**config.mk**
```make
export PLATFORM = asap7
export DESIGN_NAME = reg_scoreboard_flat
export DESIGN_NICKNAME = d
export VERILOG_FILES = /design/src/rtl/reg_scoreboard_if.sv /design/src/rtl/reg_scoreboard.sv /design/src/flat_wrapper.sv
export SDC_FILE = /design/constraint.sdc
export NUM_CORES = 1
export LEC_CHECK = 0
export ABC_AREA = 1
export BUFFER_PORTS_ARGS = -buffer_cell BUFx2_ASAP7_75t_R
export CAP_MARGIN = 20
export CORE_MARGIN = 1
export CORE_UTILIZATION = 60
export CORNER = BC
export DETAILED_ROUTE_END_ITERATION = 6
export GPL_TIMING_DRIVEN = 0
export PLACE_DENSITY = 0.94
export SYNTH_ARGS = -nofsm -noshare
export SYNTH_HDL_FRONTEND = slang
export SYNTH_SLANG_ARGS = --single-unit
```
**constraint.sdc**
```tcl
# times in ps, capacitances in fF
create_clock -name clk_i -period 540 [get_ports clk_i]
set_clock_uncertainty 20 [all_clocks]
set_input_delay 54 -clock clk_i [delete_from_list [all_inputs] [get_ports clk_i]]
set_output_delay 54 -clock clk_i [all_outputs]
set_load 0.5 [all_outputs]
```
**src/rtl/reg_scoreboard_if.sv**
```systemverilog
// ID/EX and completion-port signals of the register scoreboard, grouped as one bundle.
// The master side is the pipeline driving ID and writeback; the slave side is the scoreboard.
interface reg_scoreboard_if #(
  parameter int REG_ADDR_WIDTH  = 5,
  parameter int MAX_OUTSTANDING = 4
);
  localparam int NUM_REGS = 2 ** REG_ADDR_WIDTH;
  localparam int CNT_W    = $clog2(MAX_OUTSTANDING + 1);

  logic                      id_valid_i;
  logic [REG_ADDR_WIDTH-1:0] id_rs1_addr_i;
  logic [REG_ADDR_WIDTH-1:0] id_rs2_addr_i;
  logic                      id_rs1_used_i;
  logic                      id_rs2_used_i;
  logic [REG_ADDR_WIDTH-1:0] id_rd_addr_i;
  logic                      id_reg_write_i;
  logic                      id_long_lat_i;
  logic                      flush_i;
  logic                      cmpl_valid_i;
  logic [REG_ADDR_WIDTH-1:0] cmpl_rd_addr_i;
  logic                      stall_o;
  logic [NUM_REGS-1:0]       pending_o;
  logic [CNT_W-1:0]          outstanding_o;
  logic                      error_o;

  modport master (
    output id_valid_i, id_rs1_addr_i, id_rs2_addr_i, id_rs1_used_i, id_rs2_used_i,
           id_rd_addr_i, id_reg_write_i, id_long_lat_i, flush_i,
           cmpl_valid_i, cmpl_rd_addr_i,
    input  stall_o, pending_o, outstanding_o, error_o
  );

  modport slave (
    input  id_valid_i, id_rs1_addr_i, id_rs2_addr_i, id_rs1_used_i, id_rs2_used_i,
           id_rd_addr_i, id_reg_write_i, id_long_lat_i, flush_i,
           cmpl_valid_i, cmpl_rd_addr_i,
    output stall_o, pending_o, outstanding_o, error_o
  );
endinterface

```
**src/rtl/reg_scoreboard.sv**
```systemverilog
// Issue-side scoreboard tracking destinations of in-flight long-latency ops.
// Stalls ID on RAW/WAW against pending registers or when the in-flight limit is reached.
module reg_scoreboard #(
  parameter int REG_ADDR_WIDTH  = 5,
  parameter int MAX_OUTSTANDING = 4
) (
  input  logic               clk_i,
  input  logic               rst_i,
  reg_scoreboard_if.slave    bus
);
  localparam int NUM_REGS = 2 ** REG_ADDR_WIDTH;
  localparam int CNT_W    = $clog2(MAX_OUTSTANDING + 1);

  logic [NUM_REGS-1:0] pending;
  logic [NUM_REGS-1:0] clr_vec;
  logic [NUM_REGS-1:0] set_vec;
  logic [NUM_REGS-1:0] eff_pending;
  logic [CNT_W-1:0]    outstanding;
  logic [CNT_W-1:0]    net_outstanding;
  logic                error;
  logic                cmpl_dec;
  logic                cmpl_err;
  logic                raw1;
  logic                raw2;
  logic                waw;
  logic                capacity;
  logic                long_write;
  logic                stall;
  logic                issue;

  // A completion this cycle releases its register early because WB data is forwarded.
  always_comb begin
    clr_vec = '0;
    if (bus.cmpl_valid_i && (bus.cmpl_rd_addr_i != '0) && pending[bus.cmpl_rd_addr_i])
      clr_vec[bus.cmpl_rd_addr_i] = 1'b1;
    cmpl_dec        = |clr_vec;
    cmpl_err        = bus.cmpl_valid_i &&
                      ((bus.cmpl_rd_addr_i == '0) || !pending[bus.cmpl_rd_addr_i]);
    eff_pending     = pending & ~clr_vec;
    net_outstanding = outstanding - CNT_W'(cmpl_dec);

    long_write = bus.id_long_lat_i && bus.id_reg_write_i && (bus.id_rd_addr_i != '0);
    raw1       = bus.id_rs1_used_i && (bus.id_rs1_addr_i != '0) && eff_pending[bus.id_rs1_addr_i];
    raw2       = bus.id_rs2_used_i && (bus.id_rs2_addr_i != '0) && eff_pending[bus.id_rs2_addr_i];
    waw        = bus.id_reg_write_i && (bus.id_rd_addr_i != '0) && eff_pending[bus.id_rd_addr_i];
    capacity   = long_write && (net_outstanding == CNT_W'(MAX_OUTSTANDING));

    stall = bus.id_valid_i && !bus.flush_i && (raw1 || raw2 || waw || capacity);
    issue = bus.id_valid_i && !stall && !bus.flush_i && long_write;

    set_vec = '0;
    if (issue)
      set_vec[bus.id_rd_addr_i] = 1'b1;
  end

  // Set is OR-ed after clear so a same-cycle reissue to a completing register stays pending.
  always_ff @(posedge clk_i or posedge rst_i) begin
    if (rst_i) begin
      pending     <= '0;
      outstanding <= '0;
      error       <= 1'b0;
    end else begin
      pending     <= eff_pending | set_vec;
      outstanding <= outstanding + CNT_W'(issue) - CNT_W'(cmpl_dec);
      if (cmpl_err)
        error <= 1'b1;
    end
  end

  assign bus.stall_o       = stall;
  assign bus.pending_o     = pending;
  assign bus.outstanding_o = outstanding;
  assign bus.error_o       = error;
endmodule

```
**src/flat_wrapper.sv**
```systemverilog
// flat-port wrapper written by rule: the top's interface ports become plain ports
module reg_scoreboard_flat 
#(
  parameter int REG_ADDR_WIDTH  = 5,
  parameter int MAX_OUTSTANDING = 4
)
  (clk_i, rst_i, bus_id_valid_i, bus_id_rs1_addr_i, bus_id_rs2_addr_i, bus_id_rs1_used_i, bus_id_rs2_used_i, bus_id_rd_addr_i, bus_id_reg_write_i, bus_id_long_lat_i, bus_flush_i, bus_cmpl_valid_i, bus_cmpl_rd_addr_i, bus_stall_o, bus_pending_o, bus_outstanding_o, bus_error_o);
  reg_scoreboard_if #(.REG_ADDR_WIDTH(REG_ADDR_WIDTH), .MAX_OUTSTANDING(MAX_OUTSTANDING)) bus_i ();
  input  logic clk_i;
  input  logic rst_i;
  input wire logic [$bits(bus_i.id_valid_i)-1:0] bus_id_valid_i;
  input wire logic [$bits(bus_i.id_rs1_addr_i)-1:0] bus_id_rs1_addr_i;
  input wire logic [$bits(bus_i.id_rs2_addr_i)-1:0] bus_id_rs2_addr_i;
  input wire logic [$bits(bus_i.id_rs1_used_i)-1:0] bus_id_rs1_used_i;
  input wire logic [$bits(bus_i.id_rs2_used_i)-1:0] bus_id_rs2_used_i;
  input wire logic [$bits(bus_i.id_rd_addr_i)-1:0] bus_id_rd_addr_i;
  input wire logic [$bits(bus_i.id_reg_write_i)-1:0] bus_id_reg_write_i;
  input wire logic [$bits(bus_i.id_long_lat_i)-1:0] bus_id_long_lat_i;
  input wire logic [$bits(bus_i.flush_i)-1:0] bus_flush_i;
  input wire logic [$bits(bus_i.cmpl_valid_i)-1:0] bus_cmpl_valid_i;
  input wire logic [$bits(bus_i.cmpl_rd_addr_i)-1:0] bus_cmpl_rd_addr_i;
  output wire logic [$bits(bus_i.stall_o)-1:0] bus_stall_o;
  output wire logic [$bits(bus_i.pending_o)-1:0] bus_pending_o;
  output wire logic [$bits(bus_i.outstanding_o)-1:0] bus_outstanding_o;
  output wire logic [$bits(bus_i.error_o)-1:0] bus_error_o;
  assign bus_i.id_valid_i = bus_id_valid_i;
  assign bus_i.id_rs1_addr_i = bus_id_rs1_addr_i;
  assign bus_i.id_rs2_addr_i = bus_id_rs2_addr_i;
  assign bus_i.id_rs1_used_i = bus_id_rs1_used_i;
  assign bus_i.id_rs2_used_i = bus_id_rs2_used_i;
  assign bus_i.id_rd_addr_i = bus_id_rd_addr_i;
  assign bus_i.id_reg_write_i = bus_id_reg_write_i;
  assign bus_i.id_long_lat_i = bus_id_long_lat_i;
  assign bus_i.flush_i = bus_flush_i;
  assign bus_i.cmpl_valid_i = bus_cmpl_valid_i;
  assign bus_i.cmpl_rd_addr_i = bus_cmpl_rd_addr_i;
  assign bus_stall_o = bus_i.stall_o;
  assign bus_pending_o = bus_i.pending_o;
  assign bus_outstanding_o = bus_i.outstanding_o;
  assign bus_error_o = bus_i.error_o;
  reg_scoreboard #(.REG_ADDR_WIDTH(REG_ADDR_WIDTH), .MAX_OUTSTANDING(MAX_OUTSTANDING)) u_core (.clk_i(clk_i), .rst_i(rst_i), .bus(bus_i));
endmodule
```
**asap7_excerpts/config.mk**
```make
# From asap7/config.mk (excerpt)
# A value set with ?= is a default, which the design's own settings replace.
export DONT_USE_CELLS          = *x1p*_ASAP7* *xp*_ASAP7*
export DONT_USE_CELLS          += SDF* ICG*
export MIN_ROUTING_LAYER       ?= M2
export MIN_CLK_ROUTING_LAYER   ?= M4
export MAX_ROUTING_LAYER       ?= M7
```
**asap7_excerpts/tech.lef**
```lef
# From asap7/lef/asap7_tech_1x_201209.lef (excerpt)
LAYER M1
  TYPE ROUTING ;
  DIRECTION VERTICAL ;
  PITCH 0.036 ;
  WIDTH 0.018 ;
END M1
LAYER M2
  TYPE ROUTING ;
  DIRECTION HORIZONTAL ;
  WIDTH 0.018 ;
  PITCH 0.045 0.036 ;
END M2
LAYER M3
  TYPE ROUTING ;
  DIRECTION VERTICAL ;
  PITCH 0.036 ;
  WIDTH 0.018 ;
END M3
LAYER M4
  TYPE ROUTING ;
  DIRECTION HORIZONTAL ;
  PITCH 0.048 ;
  WIDTH 0.024 ;
END M4
LAYER M5
  TYPE ROUTING ;
  DIRECTION VERTICAL ;
  PITCH 0.048 ;
  WIDTH 0.024 ;
END M5
LAYER M6
  TYPE ROUTING ;
  DIRECTION HORIZONTAL ;
  PITCH 0.064 ;
  WIDTH 0.032 ;
END M6
LAYER M7
  TYPE ROUTING ;
  DIRECTION VERTICAL ;
  PITCH 0.064 ;
  WIDTH 0.032 ;
  TYPE ROUTING ;
  DIRECTION VERTICAL ;
END M7
# From asap7/lef/asap7sc7p5t_28_R_1x_220121a.lef (excerpt)
SITE asap7sc7p5t
  CLASS CORE ;
  SIZE 0.054 BY 0.270 ;
END asap7sc7p5t
```
**asap7_excerpts/setRC.tcl**
```tcl
# From asap7/setRC.tcl (excerpt)
# Resistance in kohm and capacitance in fF, per um of wire. Final timing uses extracted values instead.
set_layer_rc -layer M2 -resistance 4.62311E-02 -capacitance 1.84542E-01
set_layer_rc -layer M3 -resistance 3.63251E-02 -capacitance 1.53955E-01
set_layer_rc -layer M4 -resistance 2.03083E-02 -capacitance 1.89434E-01
set_layer_rc -layer M5 -resistance 1.93005E-02 -capacitance 1.71593E-01
set_layer_rc -layer M6 -resistance 1.18619E-02 -capacitance 1.76146E-01
set_layer_rc -layer M7 -resistance 1.25311E-02 -capacitance 1.47030E-01
set_wire_rc -signal -resistance 3.23151E-02 -capacitance 1.73323E-01
set_wire_rc -clock -resistance 5.13971E-02 -capacitance 1.44549E-01
```
**asap7_excerpts/cells.lib**
```liberty
/* An excerpt, not the whole library; the values are those that the flow read. It holds, for a
   selection of cell families, the type with the most total area after synthesis. Some cells of the
   worst setup path after synthesis are included. Some of that path's arcs have their delay table,
   with only the index points near the path's slews and loads. The other tables are samples, cut to
   their first index points. All files have the units and conditions of the first. Other cells,
   attributes and tables are omitted. */
/* asap7/lib/NLDM/asap7sc7p5t_AO_RVT_FF_nldm_211120.lib.gz */
library (asap7sc7p5t_AO_RVT_FF_nldm_211120) {
  delay_model : table_lookup;
  capacitive_load_unit (1,ff);
  leakage_power_unit : "1pW";
  time_unit : "1ps";
  voltage_unit : "1V";
  nom_temperature : 0;
  nom_voltage : 0.77;
  operating_conditions (PVT_0P77V_0C) {
    process : 1;
    temperature : 0;
    voltage : 0.77;
  }
  lu_table_template (delay_template_7x7_x1) {
    variable_1 : input_net_transition;
    variable_2 : total_output_net_capacitance;
  }
  cell (AOI21x1_ASAP7_75t_R) {
    area : 0.11664;
    leakage_power () {
      value : 80.7926;
    }
    pin (Y) {
      direction : output;
      function : "(!A1 * !B) + (!A2 * !B)";
      timing () {
        related_pin : "A1";
        timing_sense : negative_unate;
        timing_type : combinational;
        cell_fall (delay_template_7x7_x1) {
          index_1 ("10, 20");
          index_2 ("1.44, 2.88");
          values ( \
            "9.24866, 12.1756", \
            "11.6772, 15.1407" \
          );
        }
      }
    }
    pin (A1) {
      direction : input;
      capacitance : 1.23979;
      rise_capacitance : 1.22328;
      fall_capacitance : 1.23979;
    }
    pin (A2) {
      direction : input;
      capacitance : 1.08977;
      rise_capacitance : 1.08884;
      fall_capacitance : 1.08977;
    }
    pin (B) {
      direction : input;
      capacitance : 1.24162;
      rise_capacitance : 1.24162;
      fall_capacitance : 1.23913;
    }
  }
}
/* asap7/lib/NLDM/asap7sc7p5t_INVBUF_RVT_FF_nldm_220122.lib.gz */
library (asap7sc7p5t_INVBUF_RVT_FF_nldm_211120) {
  lu_table_template (delay_template_7x7_x1) {
    variable_1 : input_net_transition;
    variable_2 : total_output_net_capacitance;
  }
  cell (INVx8_ASAP7_75t_R) {
    area : 0.1458;
    pin (Y) {
      direction : output;
      function : "!A";
      timing () {
        related_pin : "A";
        timing_sense : negative_unate;
        timing_type : combinational;
        cell_rise (delay_template_7x7_x1) {
          index_1 ("10, 20");
          index_2 ("5.76, 11.52");
          values ( \
            "6.68606, 8.97572", \
            "8.6711, 11.6708" \
          );
        }
      }
    }
    pin (A) {
      direction : input;
      capacitance : 5.12139;
      rise_capacitance : 5.12139;
      fall_capacitance : 5.11801;
    }
  }
}
/* asap7/lib/NLDM/asap7sc7p5t_OA_RVT_FF_nldm_211120.lib.gz */
library (asap7sc7p5t_OA_RVT_FF_nldm_211120) {
  lu_table_template (delay_template_7x7_x1) {
    variable_1 : input_net_transition;
    variable_2 : total_output_net_capacitance;
  }
  power_lut_template (power_template_7x7_x1) {
    variable_1 : input_transition_time;
    variable_2 : total_output_net_capacitance;
  }
  cell (OAI21x1_ASAP7_75t_R) {
    area : 0.11664;
    leakage_power () {
      value : 91.5746;
    }
    pin (Y) {
      direction : output;
      function : "(!A1 * !A2) + (!B)";
      timing () {
        related_pin : "A2";
        timing_sense : negative_unate;
        timing_type : combinational;
        cell_rise (delay_template_7x7_x1) {
          index_1 ("5, 10, 20");
          index_2 ("0.72, 1.44, 2.88, 5.76");
          values ( \
            "7.62249, 9.5004, 13.1941, 20.5259", \
            "8.79694, 10.7015, 14.4116, 21.754", \
            "10.6223, 12.7978, 16.8088, 24.1873" \
          );
        }
      }
      internal_power () {
        related_pin : "B";
        when : "(!A1 * A2)";
        rise_power (power_template_7x7_x1) {
          index_1 ("5, 10, 20");
          index_2 ("0.72, 1.44, 2.88");
          values ( \
            "0.448331, 0.457, 0.469057", \
            "0.437945, 0.443176, 0.454229", \
            "0.438069, 0.442039, 0.446175" \
          );
        }
      }
    }
    pin (A1) {
      direction : input;
      capacitance : 1.23921;
      rise_capacitance : 1.23921;
      fall_capacitance : 1.22492;
    }
    pin (A2) {
      direction : input;
      capacitance : 1.07892;
      rise_capacitance : 1.07761;
      fall_capacitance : 1.07892;
    }
    pin (B) {
      direction : input;
      capacitance : 1.37889;
      rise_capacitance : 1.37827;
      fall_capacitance : 1.37889;
    }
  }
}
/* asap7/lib/NLDM/asap7sc7p5t_SIMPLE_RVT_FF_nldm_211120.lib.gz */
library (asap7sc7p5t_SIMPLE_RVT_FF_nldm_250407) {
  lu_table_template (delay_template_7x7) {
    variable_1 : input_net_transition;
    variable_2 : total_output_net_capacitance;
  }
  cell (NAND2x1_ASAP7_75t_R) {
    area : 0.08748;
    cell_leakage_power : 73.0228;
    leakage_power () {
      value : 73.0228;
    }
    pin (Y) {
      direction : output;
      function : "(!A) + (!B)";
    }
    pin (A) {
      direction : input;
      capacitance : 1.07898;
      rise_capacitance : 1.07898;
      fall_capacitance : 1.04531;
    }
    pin (B) {
      direction : input;
      capacitance : 1.08055;
      rise_capacitance : 1.07894;
      fall_capacitance : 1.08055;
    }
  }
  cell (NAND2x2_ASAP7_75t_R) {
    area : 0.1458;
    pin (Y) {
      direction : output;
      function : "(!A) + (!B)";
      timing () {
        related_pin : "B";
        timing_sense : negative_unate;
        timing_type : combinational;
        cell_rise (delay_template_7x7) {
          index_1 ("10, 20, 40, 80");
          index_2 ("5.76, 11.52");
          values ( \
            "14.0515, 21.8378", \
            "17.418, 25.23", \
            "22.9483, 32.1045", \
            "30.8732, 42.9056" \
          );
        }
      }
    }
    pin (A) {
      direction : input;
      capacitance : 2.09909;
      rise_capacitance : 2.09909;
      fall_capacitance : 2.03619;
    }
    pin (B) {
      direction : input;
      capacitance : 2.22176;
      rise_capacitance : 2.21795;
      fall_capacitance : 2.22176;
    }
  }
  cell (NOR2x1_ASAP7_75t_R) {
    area : 0.08748;
    cell_leakage_power : 45.8729;
    leakage_power () {
      value : 45.8729;
    }
    pin (Y) {
      direction : output;
      function : "(!A * !B)";
      timing () {
        related_pin : "B";
        timing_sense : negative_unate;
        timing_type : combinational;
        cell_fall (delay_template_7x7) {
          index_1 ("5, 10, 20, 40");
          index_2 ("0.72, 1.44, 2.88");
          values ( \
            "5.76459, 7.58798, 11.061", \
            "7.09374, 9.07232, 12.5792", \
            "8.81029, 11.4265, 15.6103", \
            "11.1162, 14.5169, 20.0074" \
          );
        }
      }
    }
    pin (A) {
      direction : input;
      capacitance : 1.08944;
      rise_capacitance : 1.05275;
      fall_capacitance : 1.08944;
    }
    pin (B) {
      direction : input;
      capacitance : 1.10419;
      rise_capacitance : 1.10419;
      fall_capacitance : 1.10223;
    }
  }
}
/* asap7/lib/NLDM/asap7sc7p5t_SEQ_RVT_FF_nldm_220123.lib */
library (asap7sc7p5t_SEQ_RVT_FF_nldm_220123) {
  power_lut_template (passive_power_template_7x1) {
    variable_1 : input_transition_time;
  }
  cell (DFFASRHQNx1_ASAP7_75t_R) {
    area : 0.37908;
    leakage_power () {
      value : 190.671;
    }
    pin (QN) {
      direction : output;
      function : "IQN";
    }
    pin (CLK) {
      direction : input;
      capacitance : 0.503152;
      rise_capacitance : 0.503152;
      fall_capacitance : 0.502958;
      internal_power () {
        when : "(!D * !RESETN * !SETN * !QN)";
        rise_power (passive_power_template_7x1) {
          index_1 ("5, 10");
          values ( \
            "0.3345, 0.32966" \
          );
        }
      }
    }
    pin (D) {
      direction : input;
      capacitance : 0.623429;
      rise_capacitance : 0.623429;
      fall_capacitance : 0.620511;
    }
    pin (RESETN) {
      direction : input;
      capacitance : 0.802909;
      rise_capacitance : 0.802909;
      fall_capacitance : 0.800303;
    }
    pin (SETN) {
      direction : input;
      capacitance : 1.16446;
      rise_capacitance : 1.16211;
      fall_capacitance : 1.16446;
    }
    ff (IQN,IQNN) {
      clear : "!SETN";
      clocked_on : "CLK";
      next_state : "!D";
      preset : "!RESETN";
    }
  }
}
```
### After elaboration in Yosys (flattened, before gate mapping)

Cells that the tools add are included.
Widths: inputs -> output; s select.

| operators by class | value |
|---|---|
| add/subtract/negate cells | 3 |
| $lt $le $gt $ge | 6 |
| eq/ne operators | 1 |
| muxes and demuxes | 14 |
| bitwise gates (word level) | 3 |
| reductions and logical operators | 32 |

Operators by type and width:

| operator | count |
|---|---|
| $mux 32 | 2 |
| $and 32x32->32 | 1 |
| $not 32->32 | 1 |
| $or 32x32->32 | 1 |
| $reduce_or 32->1 | 1 |
| $lt 5x6->1 const B | 4 |
| $bmux 1 s5 | 4 |
| $reduce_bool 5->1 | 4 |
| $logic_and 1x1->1 | 19 |
| $demux 1 s5 | 2 |
| $ge 5x1->1 const B | 2 |
| $mux 1 | 6 |
| $sub 3x1->3 | 2 |
| $logic_not 5->1 | 1 |
| $logic_or 1x1->1 | 4 |
| $add 3x1->3 | 1 |
| $eq 3x3->1 const B | 1 |
| $logic_not 1->1 | 3 |

| storage, ports and cells | value |
|---|---|
| register bits after elaboration | 36 |
| input port bits | 29 |
| output and inout bits | 37 |
| logic and storage cells | 62 |

### Longest topological paths before layout

| depth | value |
|---|---|
| word-level depth | 20 |
| mapped depth | 23 |
| depth with buffers taken out | 22 |

### Least setup slack after synthesis

OpenSTA, ideal clock, no wires.

| timing path | value |
|---|---|
| kind | in2reg |
| start | input port bus_cmpl_rd_addr_i[0] |
| end | register u_core.outstanding[2], in the netlist u_core.bus.outstanding_o[2] |
| library setup time | 14.7 ps |
| arrival | 390.1 ps |
| required time | 505.3 ps |
| path slack | 115.2 ps |
| stages | 23 |
| path buffers | 3 |
| cells stage by stage | BUFx6f INVx8 BUFx12f NOR2x1 OAI21x1 AOI21x1 NOR2x2 NAND2x2 OAI21x1 BUFx6f OAI21x1 NOR2x1 NOR2x1 AOI21x1 NOR2x1 NAND2x2 NOR3x1 OAI21x1 NOR3x2 NAND2x2 NOR2x1 FAx1 XOR2x2 |

| between the ends | value |
|---|---|
| cells in the longest elaborated chain, start to end | 20 |
| elaborated cells between the ends (all ways) | 36 |
| those cells by class | add/sub (3); order compare (2); eq/ne (1); mux (11); bitwise (2); reduce/logical (17) |

RTL lines:

| item | line | source |
|---|---|---|
| from (decl) | flat_wrapper.sv:21 | `input wire logic [$bits(bus_i.cmpl_rd_addr_i)-1:0] bus_cmpl_rd_addr_i;` |
| $lt 5x6->1 (not written as such) / $ge 5x1->1 (equally long branches) | reg_scoreboard.sv:35 | `clr_vec[bus.cmpl_rd_addr_i] = 1'b1;` |
| $logic_and 1x1->1 (not written as such) | reg_scoreboard.sv:35 |  |
| $mux 1 (not written as such) | reg_scoreboard.sv:35 |  |
| $demux 1 s5 | reg_scoreboard.sv:35 |  |
| $mux 32 * | reg_scoreboard.sv:34 | `if (bus.cmpl_valid_i && (bus.cmpl_rd_addr_i != '0) && pending[bus.cmpl_rd_addr_i])` |
| $not 32->32 | reg_scoreboard.sv:39 | `eff_pending = pending & ~clr_vec;` |
| $and 32x32->32 | reg_scoreboard.sv:39 |  |
| $bmux 1 s5 (on tied branches) | reg_scoreboard.sv:43, reg_scoreboard.sv:44 |  |
| $mux 1 (on tied branches) | reg_scoreboard.sv:43, reg_scoreboard.sv:44 |  |
| $logic_and 1x1->1 (on tied branches) | reg_scoreboard.sv:43, reg_scoreboard.sv:44 |  |
| $logic_or 1x1->1 (3 in a row) | reg_scoreboard.sv:48 | `stall = bus.id_valid_i && !bus.flush_i && (raw1 \|\| raw2 \|\| waw \|\| capacity);` |
| $logic_and 1x1->1 | reg_scoreboard.sv:48 |  |
| $logic_not 1->1 | reg_scoreboard.sv:49 | `issue = bus.id_valid_i && !stall && !bus.flush_i && long_write;` |
| $logic_and 1x1->1 (3 in a row) | reg_scoreboard.sv:49 |  |
| $add 3x1->3 | reg_scoreboard.sv:64 | `outstanding <= outstanding + CNT_W'(issue) - CNT_W'(cmpl_dec);` |
| $sub 3x1->3 * | reg_scoreboard.sv:64 |  |
| to (signal assigned) | reg_scoreboard.sv:64 |  |
| to (decl) | reg_scoreboard.sv:18 | `logic [CNT_W-1:0] outstanding;` |

Mark *: on every way between the ends. The rest lies on a longest branch, timed or not. The select of a mux whose other input is x is not followed.
A chain may end at the register's enable or synchronous reset.

### Final worst setup path

| timing path | value |
|---|---|
| start | input port bus_cmpl_rd_addr_i[3] |
| end | output port bus_stall_o |

| between the ends | value |
|---|---|
| cells in the longest elaborated chain, start to end | 14 |
| elaborated cells between the ends (all ways) | 30 |
| those cells by class | add/sub (1); order compare (2); eq/ne (1); mux (11); bitwise (2); reduce/logical (13) |

RTL lines:

| item | line | source |
|---|---|---|
| $lt 5x6->1 (not written as such) / $ge 5x1->1 (equally long branches) | reg_scoreboard.sv:35 |  |
| $logic_and 1x1->1 (not written as such) | reg_scoreboard.sv:35 |  |
| $mux 1 (not written as such) | reg_scoreboard.sv:35 |  |
| $demux 1 s5 | reg_scoreboard.sv:35 |  |
| $mux 32 * | reg_scoreboard.sv:34 |  |
| $not 32->32 | reg_scoreboard.sv:39 |  |
| $and 32x32->32 | reg_scoreboard.sv:39 |  |
| $bmux 1 s5 (on tied branches) | reg_scoreboard.sv:43, reg_scoreboard.sv:44 |  |
| $mux 1 (on tied branches) | reg_scoreboard.sv:43, reg_scoreboard.sv:44 |  |
| $logic_and 1x1->1 (on tied branches) | reg_scoreboard.sv:43, reg_scoreboard.sv:44 |  |
| $logic_or 1x1->1 (2 in a row) | reg_scoreboard.sv:48 |  |
| $logic_or 1x1->1 * | reg_scoreboard.sv:48 |  |
| $logic_and 1x1->1 * | reg_scoreboard.sv:48 |  |
| to (decl) | flat_wrapper.sv:22 | `output wire logic [$bits(bus_i.stall_o)-1:0] bus_stall_o;` |

Marked as above.

### The excerpt's cells in the synthesized netlist

Instances and area:

| cell | count | total area (µm²) |
|---|---|---|
| DFFASRHQNx1 | 35 | 13.268 |
| OAI21x1 | 89 | 10.381 |
| NAND2x1 | 92 | 8.048 |
| AOI21x1 | 66 | 7.698 |
| NOR2x1 | 87 | 7.611 |
| NAND2x2 | 4 | 0.583 |
| INVx8 | 1 | 0.146 |
| types not in the excerpt (28) | 282 | 22.060 |
| total | 656 | 69.794 |

### Worst setup path after synthesis, arc by arc

OpenSTA, ideal clock, no wires.

| launch | value |
|---|---|
| kind | in2reg |
| arrival at the input port | 54.0 ps |

Arcs:

| cell | arc | edges | input slew (ps) | fanout | output load (fF) | cell delay (ps) | output arrival (ps) |
|---|---|---|---|---|---|---|---|
| BUFx6f | A->Y | fall->fall | 0.0 | 7 | 11.78 | 14.4 | 68.4 |
| INVx8 | A->Y | fall->rise | 13.4 | 7 | 10.35 | 9.4 | 77.8 |
| BUFx12f | A->Y | rise->rise | 11.8 | 10 | 11.04 | 15.5 | 93.3 |
| NOR2x1 | B->Y | rise->fall | 10.2 | 1 | 1.08 | 8.1 | 101.4 |
| OAI21x1 | A2->Y | fall->rise | 14.4 | 1 | 1.22 | 11.0 | 112.4 |
| AOI21x1 | A1->Y | rise->fall | 15.7 | 1 | 2.22 | 12.4 | 124.8 |
| NOR2x2 | B->Y | fall->rise | 16.3 | 1 | 2.22 | 10.0 | 134.7 |
| NAND2x2 | B->Y | rise->fall | 12.7 | 2 | 2.31 | 7.9 | 142.6 |
| OAI21x1 | A1->Y | fall->rise | 9.9 | 5 | 5.64 | 21.7 | 164.4 |
| BUFx6f | A->Y | rise->rise | 38.3 | 10 | 10.62 | 22.7 | 187.1 |
| OAI21x1 | A2->Y | rise->fall | 14.8 | 4 | 4.17 | 15.1 | 202.2 |
| NOR2x1 | B->Y | fall->rise | 24.2 | 1 | 1.05 | 11.0 | 213.2 |
| NOR2x1 | A->Y | rise->fall | 14.2 | 1 | 1.09 | 10.5 | 223.6 |
| AOI21x1 | A2->Y | fall->rise | 11.5 | 1 | 1.05 | 9.9 | 233.6 |
| NOR2x1 | A->Y | rise->fall | 13.4 | 1 | 2.04 | 12.7 | 246.3 |
| NAND2x2 | A->Y | fall->rise | 15.6 | 2 | 2.54 | 12.7 | 258.9 |
| NOR3x1 | A->Y | rise->fall | 14.5 | 1 | 1.08 | 10.0 | 268.9 |
| OAI21x1 | A2->Y | fall->rise | 15.8 | 1 | 2.90 | 15.9 | 284.8 |
| NOR3x2 | A->Y | rise->fall | 23.3 | 2 | 3.64 | 14.5 | 299.3 |
| NAND2x2 | B->Y | fall->rise | 20.4 | 5 | 9.99 | 23.3 | 322.6 |
| NOR2x1 | B->Y | rise->fall | 36.7 | 1 | 2.24 | 16.9 | 339.5 |
| FAx1 | B->CON | fall->rise | 19.8 | 1 | 1.08 | 21.2 | 360.6 |
| XOR2x2 | B->Y | rise->rise | 31.8 | 1 | 0.62 | 29.5 | 390.1 |

| end of the path | value |
|---|---|
| arrival | 390.1 ps |
| required time | 505.3 ps |
| path slack | 115.2 ps |

==> results by group <==
Global route
  – First-pass GRT wire length: between 2 and 3 mm
  – Largest net degree at the start of global routing: 36
  – Global route overflow: 0
  – Vias in the first global route: roughly 5400
  – Total GRT Usage: 0.125

Die
  – Starting density of the core: 0.617
  – Num ports: 66
  – Die Ht: 12.8 um
  – Row count: 39
  – Die area: between 150 and 200 sq um
  – Die span in x: 12.8 um
  – CORE AREA: roughly 110 sq um

Clock tree
  – H-tree level count: 2
  – Root buffer cell: BUFx4
  – CTS resizes: 0
  – Post-CTS Hold Buffers: 0
  – Clock buffer depth: 2
  – Clk sinks: 35
  – CTS tree: built
  – Post-CTS setup buffers: 0
  – Worst-path clk slew: 18 ps
  – Total CTS buffers: 5
  – Worst-Skew Late Latency: between 40 and 50 ps

Cells and area
  – Commonest non-fill, non-tap cell in the layout: INVx1
  – Seq. cell area: 13.3 sq um
  – Final Util: 0.697
  – Share of post-route cells with drive strength above 1: 0.177
  – Finished Layout Cells: 833
  – Syn-to-layout area delta: 13.1%
  – Multi-input gate area: ~47 sq um
  – Finished Cell Area: 78.9 sq um
  – # diodes: 0
  – Most frequent cells in the layout: INVx1 (133), NAND2x1 (92), OAI21x1 (89), NOR2x1 (87), BUFx2 (69)
  – FILL cells: between 500 and 600
  – Final #Nets: 784

Setup path
  – Setup crit start kind: input pin
  – Slowest CP cell: NOR2x1
  – Critical path type: in2out
  – Crit path top cell by count: NOR2x1
  – WP data required: about 470 ps
  – Crit path DAT: roughly 380 ps
  – Number of cells on the critical path: 22
  – Worst-path fanout max: 10
  – Peak per-stage delay on the critical path: 30 ps
  – CP Cell Sequence: BUFx2, INVx1, NOR2x1, NAND2x1, INVx1, OAI21x1, NAND2x1, NOR2x1, AOI21x1, BUFx6f, AOI21x1, INVx1, NAND2x1, AO21x1, NAND2x1, NOR2x1, NOR2x1, NOR2x1, INVx1, NAND3x1, AND3x1, BUFx2
  – Buffers plus inverters on the worst setup path: 7
  – Worst setup EP type: primary output
  – R2R depth: 20
  – Crit-path leading delay family: simple AND/OR/NAND/NOR gates

Logic synthesis
  – Synth Register Bits: 35
  – Synth Cell Area: 69.8 sq um
  – Post-synth top flop: DFFASRHQNx1
  – Synth warn: 1
  – Mapped Avg Cell Area: 0.106 sq um
  – Gate Count Post-Synth: approximately 660
  – Synth cell types: 35
  – Sequential area share after synthesis: 0.190
  – Asr flop ratio synth: 1.00

Timing
  – Max frequency: 2200 MHz
  – Setup ws final: between 80 and 90 ps
  – Slew Viols, Final: 0
  – RSZ-0062 raised after global routing: false
  – Final setup viols: 0
  – Min Hold Slack: around 7.4 ps
  – Worst slew pin tran: ~220 ps
  – Final hold vios: 0
  – Period utilization: 0.842
  – Slew Limit Headroom: 0.312
  – TNS Setup: 0 ps
  – Tmin final: 455 ps

Pwr
  – Cell Pwr Density: around 5600 nW/um^2
  – Combinational group share of total power: 0.506
  – Leak: roughly 45 nW
  – Flop pwr share: 0.283
  – Cell internal pwr: between 0.2 and 0.25 mW
  – Power, Total: between 0.4 and 0.5 mW
  – VDD IR-drop max: around 3.2 mV
  – Sw Share: 0.436
  – Clock network power share: 0.211
  – Net Sw Power: around 0.19 mW

Routing
  – DR WL M4: around 230 um
  – Via density: around 7
  – DRT iter0 DRCs: approximately 110
  – M3 WL: 889 um
  – Detailed-router iteration count before antenna repair: 4
  – Via Count: 5772
  – Routed len/inst: between 2 and 2.5 um
  – Post-route ant nets: 0
  – Final wirelength: roughly 1.7 mm
  – Drc violations: 0
  – M2 WL: between 500 and 600 um

Placed design
  – Pre-CTS WS: 70.7 ps
  – Hpwl dp: between 1 and 1.5 mm
  – PortBufs: between 50 and 60
  – Placed cell count: around 830
  – Post-DP Area: a little under 80 sq um
  – Placer Congestion: just under 0.6

Hold path
  – Hold Path Cell Cnt: 2
  – Worst Hold Class: in2reg

Status
  – Outcome: complete, no violations

Run
  – Max-Cap Viols: 0
==> synth_stat cells, drive strengths merged (5+ instances only) <==
cell type / instances / share of area
INV: 137 / 0.088
AOI21: 66 / 0.11
NAND3: 8 / 0.018
OR4: 8 / 0.012
OA21: 5 / 0.0073
AND3: 34 / 0.043
AND2: 20 / 0.025
NOR2: 89 / 0.11
NAND2: 96 / 0.12
BUF: 28 / 0.050
AO21: 19 / 0.024
OAI21: 89 / 0.15
DFFASRHQN: 35 / 0.19
==> kinds of logic after synthesis <==
| logic type | share of synthesized area |
|---|---|
| and+or+nand+nor | 0.351 |
| AOI/OAI and AO/OA | 0.310 |
| buffers and inverters | 0.138 |
| DFF | 0.190 |
| xor gates and xnor gates | 0.00689 |
| other | 0.00125 |
| adders and majority gates | 0.00292 |
==> state kept, by name, indices dropped and copies added, names as in the netlist <==
name                      count
u_core.bus.error_o            1
u_core.bus.pending_o         31
u_core.bus.outstanding_o      3
==> layout make-up <==
class                           count  area share
Multi-Input combinational cell    454       0.593
Sequential cell                    35       0.168
Inverter                          137      0.0781
Timing Repair Buffer               57      0.0527
Buffer                             28      0.0440
Tap cell                           78      0.0288
Tie cell                           36      0.0200
Clock buffer                        8      0.0153
==> power groups by stage <==
| stage | Combinational (mW) | Sequential (mW) | Clock (mW) |
|---|---|---|---|
| after floorplan | 0.179 | 0.124 | 0 |
| after global placement | 0.218 | 0.127 | 0 |
| after detailed placement | 0.223 | 0.127 | 0 |
| after CTS | 0.224 | 0.125 | 0.0932 |
| after global routing | 0.234 | 0.126 | 0.0959 |
| final | 0.225 | 0.125 | 0.0936 |
==> worst paths after layout <==
kind | startpoint | end | slack [ps]
max in group asynchronous | rst_i | u_core.bus.pending_o[18] | 420
worst min-delay path | bus_cmpl_valid_i | u_core.bus.error_o | 7
worst max register to register | u_core.bus.pending_o[20] | u_core.bus.outstanding_o[2] | 113
worst max-delay path | bus_cmpl_rd_addr_i[3] | bus_stall_o | 85
min in group asynchronous | rst_i | u_core.bus.error_o | 41
worst min register to register | u_core.bus.error_o | u_core.bus.error_o | 26
==> per-layer routing <==
layer | GRT usage | vias to the layer above | share of wire
M7 | 0 | - | 0
M6 | 0 | 0 | 0
M5 | 0.0213 | 2 | 0.017
M4 | 0.0221 | 31 | 0.14
M3 | 0.279 | 473 | 0.53
M2 | 0.280 | 3047 | 0.32
M1 | - | 2219 | -
Note: power is estimated with default switching activity, not from simulation.
